**src/rtl/blink_led.sv**
```systemverilog
// Free-running LED blinker: a binary up-counter clocked by clk, with one
// selected counter bit (optionally inverted) driving the LED pin.
`timescale 1ns/1ps

module blink_led #(
    parameter int CNT_WIDTH  = 27,
    parameter int LED_BIT    = CNT_WIDTH - 1,
    parameter bit LED_INVERT = 1'b0
) (
    input  logic clk,
    input  logic rst,
    output logic led
);

    localparam logic [CNT_WIDTH-1:0] CNT_ONE = {{(CNT_WIDTH-1){1'b0}}, 1'b1};

    // Reject illegal parameter combinations at elaboration.
    generate
        if (CNT_WIDTH < 2) begin : g_bad_width
            $fatal(1, "blink_led: CNT_WIDTH must be at least 2");
        end
        if (LED_BIT >= CNT_WIDTH || LED_BIT < 0) begin : g_bad_led_bit
            $fatal(1, "blink_led: LED_BIT must lie in 0..CNT_WIDTH-1");
        end
    endgenerate

    logic [CNT_WIDTH-1:0] cnt;

    // rst is active-low; the clear is asynchronous, the release takes effect
    // on the next rising edge, and wrap-around is plain modulo arithmetic.
    always_ff @(posedge clk or negedge rst) begin
        if (!rst) begin
            cnt <= '0;
        end else begin
            cnt <= cnt + CNT_ONE;
        end
    end

    // XOR with a constant folds to a wire or inverter, so led remains a
    // glitch-free function of a single flop.
    assign led = cnt[LED_BIT] ^ LED_INVERT;

endmodule

```
**config.mk**
```make
export PLATFORM = asap7
export DESIGN_NAME = blink_led
export DESIGN_NICKNAME = d
export VERILOG_FILES = /design/src/rtl/blink_led.sv
export SDC_FILE = /design/constraint.sdc
export NUM_CORES = 1
export LEC_CHECK = 0
export ABC_AREA = 1
export BUFFER_PORTS_ARGS = -buffer_cell BUFx2_ASAP7_75t_R
export CAP_MARGIN = 30
export CORE_UTILIZATION = 66
export CORNER = TC
export DETAILED_ROUTE_END_ITERATION = 12
export PLACE_DENSITY = 0.85
export SLEW_MARGIN = 25
export SYNTH_ARGS = -nofsm -noshare
export SYNTH_HDL_FRONTEND = slang
export SYNTH_SLANG_ARGS = --single-unit
```
**constraint.sdc**
```tcl
# times in ps, capacitances in fF
create_clock -name clk -period 330 [get_ports clk]
set_input_delay 49.5 -clock clk [delete_from_list [all_inputs] [get_ports clk]]
set_output_delay 49.5 -clock clk [all_outputs]
set_load 3 [all_outputs]
```
==> results of run 1 <==
-- worst max-delay path, cell delays in order (launching register included) --
cell         delay (ps)
DFFASRHQNx1          85
NOR2x2               23
NAND2x1              33
NOR2x2               28
NAND3x1              27
XOR2x1               25
-- metal layers --
metal  share of wire [%]  wire length (µm)
M2                    40               121
M3                    50               152
M4                   7.3                22
M5                   1.7                 5
M6                     0                 0
M7                     0                 0
-- where the power goes --
group	switching (µW)	leakage (µW)	total, µW	internal, µW
Clock	29.5	0.000307	40.6	11.0
Combinational	4.07	0.0114	4.25	0.169
Sequential	0	0.00400	55.0	55.0
Total	33.6	0.0157	99.8	66.2
-- layout make-up --
cell class | instances | area [µm²] | share of cell area (%)
timing repair buffer | 2 | 0.146 | 0.570
clock buffer | 3 | 0.219 | 0.855
multi-input combinational | 107 | 11.8 | 46.1
sequential | 27 | 10.2 | 40.0
inverter | 16 | 0.700 | 2.74
clock inverter | 1 | 0.0875 | 0.342
tap | 42 | 1.22 | 4.79
tie | 27 | 1.18 | 4.62
-- metrics by stage --
| stage | total power [µW] | cells | hold WS (ps) | cell area, µm² | util [%] |
|---|---|---|---|---|---|
| floorplan | 59.4 | 177 | 28.3 | 23.9 | - |
| global placement | 61.3 | 221 | 55.5 | 25.3 | 76.5 |
| detailed placement | 61.4 | 221 | 56.0 | 25.3 | 76.5 |
| CTS | 100 | 225 | 7.50 | 25.6 | 77.4 |
| global route | 103 | 225 | 6.05 | 25.6 | 77.4 |
| finish | 99.8 | 225 | 5.48 | 25.6 | 77.4 |
-- path summary, 6_finish.rpt --
path | start | endpoint | slack, ps | cells after the start
worst max-delay path | cnt[11] | cnt[17] | 88 | 5
min in group clk | cnt[0] | cnt[0] | 56 | 0
worst max register to register | cnt[11] | cnt[17] | 88 | 5
worst min register to register | cnt[0] | cnt[0] | 56 | 0
worst min-delay path | rst | cnt[14] | 5 | 1
max in group asynchronous | rst | cnt[20] | 294 | 1
-- cells in the mapped netlist (all sizes together) --
master and instances:
AO21 1, INV 16, OR3 1, XNOR2 9, NAND2 19, NOR2 44, AOI21 7, AND4 1
NAND3 4, DFFASRHQN 27, AND3 3, AND2 6, TIEHI 1, XOR2 9, NOR3 3
-- kinds of logic after synthesis --
family	Yosys count	share of synthesized area (%)
flops	27	44.9
other cells	1	0.192
simple gates	81	35.0
compound gates	8	3.97
xor+xnor	18	12.9
buf+inv	16	3.07
==> results.ini, run 1 <==
[clock_network]
cts_tree=built
cts_sinks=27
insertion_delay_ps=52
clkTransAtPathRegs_ps=47
cts_hold_buf=0
post_cts_resized=0
cts_setup_buffers=0
cts_buffers=3
clock_path_buffers=2
cts_root_buffer=BUFx2
h-tree-depth=1

[global_route]
m3_usage_pct=13.9
busiest_layer=M2
grt_first_pass_wirelength_um=527
grt_start_max_net_pins=28
grt_pass1_vias=1163
gr-usage-all-layers_pct=6.89
m2_usage_pct=16.7
grt_overflow=0
use_m4_pct=1.53

[timing]
setup_tns_ps=0
slew_headroom_pct=64.0
setup_slack_ps=88.1
skew_ps=4.88
fin_crit_sh_pct=73.3
setup_viol=0
maxSlewViolCount=0
clock.fmax_mhz=4130
rsz0062_at_grt=false
tightest_slew_ps=115
fin_crit_ps=242
hold_violations=0

[drt]
num_vias=1249
drt_iter0_drc=34
wl_um=301
drc_errors=0
antenna_left=0
detail_route.vias_per_cell=5.55
routedWlPerCell_um=1.34
firstDrtPassIters=2

[floorplan]
die_h_um=7.87
fp.dieArea_um2=62.0
die-width_um=7.87
ioPinCount=3
coreArea_um2=33.1
start_util_pct=68.9
rows=21

[yosys]
synth_seq_area_share_pct=44.9
synthCells=151
synth.largest_area_cell=DFFASRHQNx1
syn-cell-area_um2=22.8
ys_warn_count=1
synth_area_leaders=DFFASRHQNx1 (45%), NOR2x1 (15%), NAND2x1 (6.9%), XNOR2x2 (5.6%), XOR2x2 (4.9%)
synth_top_area_share_pct=44.9
synth.distinct_cells=19
syn-mean-instance-area_um2=0.151
ys_ff_latch=27

[worst_setup_path]
cp_max_fo=4
cp_data_arrival_time_ps=275
critPathLaunchType=register
worstSetupPathType=reg2reg
endpoint_kind=register
required_ps=363

[finish]
reg_top3=cnt (27)
regMostFlops=cnt
layout.nets=186
final_common_cell=NOR2x1
nFillCells=154
antenna_cells=0
drive_gt1_share_pct=18.0
largest_reg_flops=27
area_growth_pct=12.4
mostFrequentLayoutCells=NOR2x1 (39), DFFASRHQNx1 (27), TIEHIx1 (27)

[placement]
gp_congestion=0.470
io_buffers=2
hpwl_um=250
place_ws_ps=93.6

[pwr]
max-vdd-ir-drop_mv=3.56
p_per_area_mw_per_mm2=3900
power_leakage_uw=0.0157

[min_path]
hold_path.class=in2async

[status]
status=complete, no violations

[run]
max_cap_violations=0

(Power assumes the default switching activity.)
==> run 2, diff against run 1 <==
--- a/config.mk
+++ b/config.mk
@@ -8,10 +8,10 @@
 export ABC_AREA = 1
 export BUFFER_PORTS_ARGS = -buffer_cell BUFx2_ASAP7_75t_R
 export CAP_MARGIN = 30
-export CORE_UTILIZATION = 66
+export CORE_UTILIZATION = 55
 export CORNER = TC
 export DETAILED_ROUTE_END_ITERATION = 12
-export PLACE_DENSITY = 0.85
+export PLACE_DENSITY = 0.76
 export SLEW_MARGIN = 25
 export SYNTH_ARGS = -nofsm -noshare
 export SYNTH_HDL_FRONTEND = slang
==> constraint.sdc (replaced) <==
# times in ps, capacitances in fF
create_clock -name clk -period 205 [get_ports clk]
set_input_delay 30.75 -clock clk [delete_from_list [all_inputs] [get_ports clk]]
set_output_delay 30.75 -clock clk [all_outputs]
set_load 3 [all_outputs]
==> results.ini, run 2 (synthesized netlist as in run 1, its figures left out) <==
[clock_network]
clkTransAtPathRegs_ps=44  ; was 47 ps
cts_buffers=3  ; unchanged
cts_sinks=27  ; unchanged
cts_tree=built  ; unchanged
h-tree-depth=1  ; unchanged
clock_path_buffers=2  ; unchanged
cts_root_buffer=BUFx2  ; unchanged
insertion_delay_ps=51  ; was 52 ps

[timing]
fin_crit_ps=222  ; was 242 ps
setup_viol=22  ; was 0
hold_violations=0  ; unchanged
skew_ps=4.66  ; was 4.88 ps
setup_slack_ps=-17.2  ; was 88.1 ps
tightest_slew_ps=122  ; was 115 ps
rsz0062_at_grt=true  ; was false
setup_tns_ps=-260  ; was 0 ps
maxSlewViolCount=0  ; unchanged
clock.fmax_mhz=4500  ; was 4130 MHz
fin_crit_sh_pct=108  ; was 73.3%
slew_headroom_pct=62.0  ; was 64.0%

[placement]
io_buffers=2  ; unchanged
gp_congestion=0.497  ; was 0.470
hpwl_um=276  ; was 250 µm

[finish]
reg_top3=cnt (27)  ; unchanged
multi_input_area_um2=12.2  ; was 11.8 µm²
antenna_cells=0  ; unchanged
regMostFlops=cnt  ; unchanged
nFillCells=187  ; was 154
final_common_cell=BUFx3  ; was NOR2x1
largest_reg_flops=27  ; unchanged
layout.nets=230  ; was 186
seqCellArea_um2=10.2  ; unchanged
area_growth_pct=31.5  ; was 12.4%
fin_util_pct=75.7  ; was 77.4%
mostFrequentLayoutCells=BUFx3 (42), NOR2x1 (39), DFFASRHQNx1 (27), TIEHIx1 (27)  ; was NOR2x1 (39), DFFASRHQNx1 (27), TIEHIx1 (27)
drive_gt1_share_pct=35.2  ; was 18.0%

[worst_setup_path]
cp_max_fo=6  ; was 4
required_ps=245  ; was 363 ps
critPathTopFamily=flip-flops  ; was simple AND/OR/NAND/NOR gates
path_buf_inv=1  ; was 0
slowest_stage=DFFASRHQNx1  ; unchanged
crit_chain=NOR2x2 -> NAND2x2 -> BUFx3 -> NOR3x1 -> XNOR2x2  ; was NOR2x2 -> NAND2x1 -> NOR2x2 -> NAND3x1 -> XOR2x1
worstSetupPathType=reg2reg  ; unchanged
crit_path_max_incr_delay_ps=75  ; was 85 ps
rrSetupSlack_ps=-17  ; was 88 ps
endpoint_kind=register  ; unchanged
cp_data_arrival_time_ps=262  ; was 275 ps
critPathLaunchType=register  ; unchanged

[global_route]
gr-usage-all-layers_pct=7.14  ; was 6.89%
grt_pass1_vias=1433  ; was 1,163
grt_first_pass_wirelength_um=632  ; was 527 µm
use_m4_pct=1.08  ; was 1.53%
busiest_layer=M2  ; unchanged
m2_usage_pct=17.0  ; was 16.7%
grt_overflow=0  ; unchanged
m3_usage_pct=14.8  ; was 13.9%
grt_start_max_net_pins=28  ; unchanged

[drt]
routedWlPerCell_um=1.31  ; was 1.34 µm
drc_errors=0  ; unchanged
firstDrtPassIters=2  ; unchanged
drt_iter0_drc=14  ; was 34
detail_route.vias_per_cell=5.27  ; was 5.55
antenna_left=0  ; unchanged
num_vias=1440  ; was 1,249
wl_um=357  ; was 301 µm

[floorplan]
ioPinCount=3  ; unchanged
fp.dieArea_um2=71.1  ; was 62.0 µm²
start_util_pct=57.6  ; was 68.9%
die_h_um=8.43  ; was 7.87 µm
rows=23  ; was 21
coreArea_um2=39.6  ; was 33.1 µm²
die-width_um=8.43  ; was 7.87 µm

[status]
status=finished with violations  ; was complete, no violations
violations=negative setup slack

[pwr]
max-vdd-ir-drop_mv=2.99  ; was 3.56 mV
power_leakage_uw=0.0252  ; was 0.0157 µW
total_power_uw=161  ; was 99.8 µW
p_per_area_mw_per_mm2=5370  ; was 3900 mW/mm²

[run]
max_cap_violations=0  ; unchanged

[min_path]
hold_path.class=in2async  ; unchanged

## run 2: timing repair
| action | 4_1_cts | 5_1_grt |
|---|---|---|
| gates cloned | 0 | 0 |
| hold buffers | 1 | 0 |
| endpoints found under the setup margin | 23 | 22 |
| pin swaps | 11 | 5 |
| hold endpoints to repair | 27 | 0 |
| setup buffers | 10 | 2 |
| gates resized for setup | 3 | 0 |
## run 2: area by class of cell
| type | count | share of cell area (%) |
|---|---|---|
| Timing Repair Buffer | 46 | 13.5 |
| Sequential cell | 27 | 34.2 |
| Clock buffer | 4 | 0.974 |
| Multi-Input combinational cell | 107 | 40.6 |
| Tap cell | 46 | 4.48 |
| Tie cell | 27 | 3.94 |
| Inverter | 16 | 2.34 |
## run 2: final timing paths
kind / to / cells past startpoint / start
worst max-delay path: cnt[10] / 5 / cnt[1]
worst min-delay path: cnt[5] / 2 / rst
worst max register to register: cnt[10] / 5 / cnt[1]
worst min register to register: cnt[21] / 3 / cnt[21]
max in group asynchronous: cnt[7] / 2 / rst
min in group clk: cnt[21] / 3 / cnt[21]
## run 2: metal layers
| layer | wire length [µm] | up-vias | share of wire [%] |
|---|---|---|---|
| M5 | 6 | 0 | 1.7 |
| M2 | 142 | 797 | 40 |
| M7 | 0 | - | 0 |
| M6 | 0 | 0 | 0 |
| M1 | - | 577 | - |
| M3 | 184 | 61 | 52 |
| M4 | 25 | 5 | 7.0 |
## run 2: metrics by stage
step | hold slack (ps) | cell area [µm²] | std cells | setup WS [ps]
global placement | 54.0 | 28.3 | 256 | -15.1
detailed placement | 54.3 | 28.3 | 256 | -19.6
floorplan | 9.59 | 24.0 | 177 | -13.9
global route | 6.64 | 29.9 | 273 | -27.0
finish | 4.08 | 29.9 | 273 | -17.2
CTS | 6.90 | 29.8 | 271 | -18.1
## run 2: report_power, final
part | leakage (µW) | switching [µW] | internal [µW] | total [µW]
Clock | 0.000273 | 45.1 | 20.0 | 65.2
Sequential | 0.00400 | 0 | 88.5 | 88.5
Combinational | 0.0209 | 6.71 | 0.514 | 7.24
==> run 3, diff against run 2 <==
--- a/config.mk
+++ b/config.mk
@@ -8,10 +8,11 @@
 export ABC_AREA = 1
 export BUFFER_PORTS_ARGS = -buffer_cell BUFx2_ASAP7_75t_R
 export CAP_MARGIN = 30
-export CORE_UTILIZATION = 55
+export CORE_UTILIZATION = 48
 export CORNER = TC
 export DETAILED_ROUTE_END_ITERATION = 12
-export PLACE_DENSITY = 0.76
+export HOLD_SLACK_MARGIN = 5.0
+export PLACE_DENSITY = 0.68
 export SLEW_MARGIN = 25
 export SYNTH_ARGS = -nofsm -noshare
 export SYNTH_HDL_FRONTEND = slang
==> constraint.sdc (replaced) <==
# times in ps, capacitances in fF
create_clock -name clk -period 205 [get_ports clk]
set_input_delay 30.75 -clock clk [delete_from_list [all_inputs] [get_ports clk]]
set_output_delay 30.75 -clock clk [all_outputs]
set_load 10 [all_outputs]
==> results.ini, run 3 (synthesized netlist as in run 1, its figures left out) <==
[clock_network]
cts_tree=built  ; unchanged
cts_buffers=3  ; unchanged
cts_root_buffer=BUFx2  ; unchanged
h-tree-depth=1  ; unchanged
cts_sinks=27  ; unchanged
clkTransAtPathRegs_ps=45  ; was 44 ps
clock_path_buffers=2  ; unchanged
insertion_delay_ps=52  ; was 51 ps

[floorplan]
rows=25  ; was 23
die-width_um=8.89  ; was 8.43 µm
fp.dieArea_um2=79.0  ; was 71.1 µm²
ioPinCount=3  ; unchanged
coreArea_um2=46.3  ; was 39.6 µm²
start_util_pct=49.2  ; was 57.6%
die_h_um=8.89  ; was 8.43 µm

[global_route]
grt_overflow=0  ; unchanged
grt_pass1_vias=1407  ; was 1,433
grt_start_max_net_pins=28  ; unchanged
grt_first_pass_wirelength_um=645  ; was 632 µm
gr-usage-all-layers_pct=6.54  ; was 7.14%

[pwr]
p_per_area_mw_per_mm2=5390  ; was 5370 mW/mm²
internal_power_uw=109  ; unchanged
clockPowerShare_pct=41.1  ; was 40.5%
power_frac_comb_pct=4.4  ; was 4.5%
seqPwrFrac_pct=54.5  ; was 55.0%
power_switching_share_pct=32.8  ; was 32.2%
power_leakage_uw=0.0255  ; was 0.0252 µW
total_power_uw=162  ; was 161 µW
max-vdd-ir-drop_mv=1.97  ; was 2.99 mV
netSwitchingPower_uw=53.3  ; was 51.8 µW

[worst_setup_path]
endpoint_kind=register  ; unchanged
r2r_cells=6  ; was 5
cp_max_fo=4  ; was 6
required_ps=245  ; about the same
critPathLaunchType=register  ; unchanged
cp_data_arrival_time_ps=266  ; was 262 ps
worstSetupPathType=reg2reg  ; unchanged

[timing]
tightest_slew_ps=119  ; was 122 ps
setup_slack_ps=-21.4  ; was -17.2 ps
rsz0062_at_grt=true  ; unchanged
skew_ps=4.75  ; was 4.66 ps
fin_crit_ps=226  ; was 222 ps
hold_violations=0  ; unchanged
fin_crit_sh_pct=110  ; was 108%
maxSlewViolCount=0  ; unchanged
setup_tns_ps=-325  ; was -260 ps
clock.fmax_mhz=4420  ; was 4500 MHz
setup_viol=23  ; was 22
slew_headroom_pct=62.7  ; was 62.0%
timing.hold.ws_ps=4.96  ; was 4.08 ps

[drt]
drt_iter0_drc=6  ; was 14
firstDrtPassIters=2  ; unchanged
num_vias=1473  ; was 1,440
detail_route.vias_per_cell=5.32  ; was 5.27
routedWlPerCell_um=1.36  ; was 1.31 µm
wl_um=376  ; was 357 µm
drc_errors=0  ; unchanged
antenna_left=0  ; unchanged

[finish]
nFillCells=235  ; was 187
mostFrequentLayoutCells=BUFx3 (41), NOR2x1 (39), DFFASRHQNx1 (27), TIEHIx1 (27), NAND2x1 (17)  ; was BUFx3 (42), NOR2x1 (39), DFFASRHQNx1 (27), TIEHIx1 (27)
reg_top3=cnt (27)  ; unchanged
drive_gt1_share_pct=35.2  ; unchanged
layout.nets=230  ; unchanged
largest_reg_flops=27  ; unchanged
instances_no_fill=277  ; was 273
seqCellArea_um2=10.2  ; unchanged
final_common_cell=BUFx3  ; unchanged
antenna_cells=0  ; unchanged
multi_input_area_um2=12.1  ; was 12.2 µm²
regMostFlops=cnt  ; unchanged
area_growth_pct=32.3  ; was 31.5%

[status]
violations=negative setup slack  ; unchanged
status=finished with violations  ; unchanged

[placement]
gp_congestion=0.507  ; was 0.497
dp.cells=259  ; was 256
io_buffers=2  ; unchanged
hpwl_um=291  ; was 276 µm

[run]
max_cap_violations=0  ; unchanged

[min_path]
hold_path.class=in2async  ; unchanged

run 3: cell count changes in the layout (fill, tap and decap cells not counted):
cell     before  now
BUFx3        42   41
BUFx4f        0    1
BUFx6f        1    2
NAND2x1      16   17
BUFx2         7    6
INVx2         0    1
NAND2x2       3    2
INVx1        16   15
run 3: worst paths after layout:
| check | from | end | slack [ps] |
|---|---|---|---|
| max reg2reg | cnt[5] | cnt[26] | -21 |
| max in group asynchronous | rst | cnt[1] | 170 |
| max | cnt[5] | cnt[26] | -21 |
| min | rst | cnt[13] | 5 |
| min reg2reg | cnt[18] | cnt[18] | 71 |
| min in group clk | cnt[18] | cnt[18] | 71 |
run 3: metal layers:
metal | track usage, % | routed length (µm) | vias to the layer above
M1 | - | - | 576
M2 | 14.7 | 149 | 851
M3 | 14.1 | 202 | 40
M4 | 1.16 | 17 | 6
M5 | 1.66 | 6 | 0
M6 | 0 | 0 | 0
M7 | 0 | 0 | -
run 3: cell type report:
class / count / share of cell area [%]
inverter: 16 / 2.37
clock buffer: 4 / 0.968
timing repair buffer: 46 / 13.7
sequential: 27 / 34.0
multi-input combinational: 107 / 40.2
tap: 50 / 4.84
tie: 27 / 3.92
run 3: power groups by stage:
stage	Sequential [µW]	Combinational [µW]	Clock, µW
final	88.5	7.22	66.7
after global routing	88.5	7.95	71.7
after CTS	88.5	7.11	67.2
after detailed placement	92.1	6.78	0
after global placement	92.1	6.75	0
after floorplan	92.1	3.49	0
run 3: worst max-delay path, stage by stage, from the launching register on:
cell and delay (ps):
DFFASRHQNx1 78, NOR2x1 24, INVx1 30, NOR2x2 24, NAND2x1 23, NOR3x1 20, NOR2x1 12
run 3: through the flow:
stage	util (%)	area, µm²	setup WS, ps
floorplan	-	24.0	-13.9
global placement	61.2	28.3	-13.4
detailed placement	61.2	28.3	-16.0
CTS	63.8	29.5	-19.9
global route	65.1	30.1	-29.8
finish	65.1	30.1	-21.4
run 3: repair_timing:
item	CTS	global route
hold buffers	1	0
gates resized for setup	5	2
gates cloned	0	0
endpoints found under the setup margin	23	23
pin swaps	13	4
setup buffers	7	6
endpoints found under the hold margin	27	0
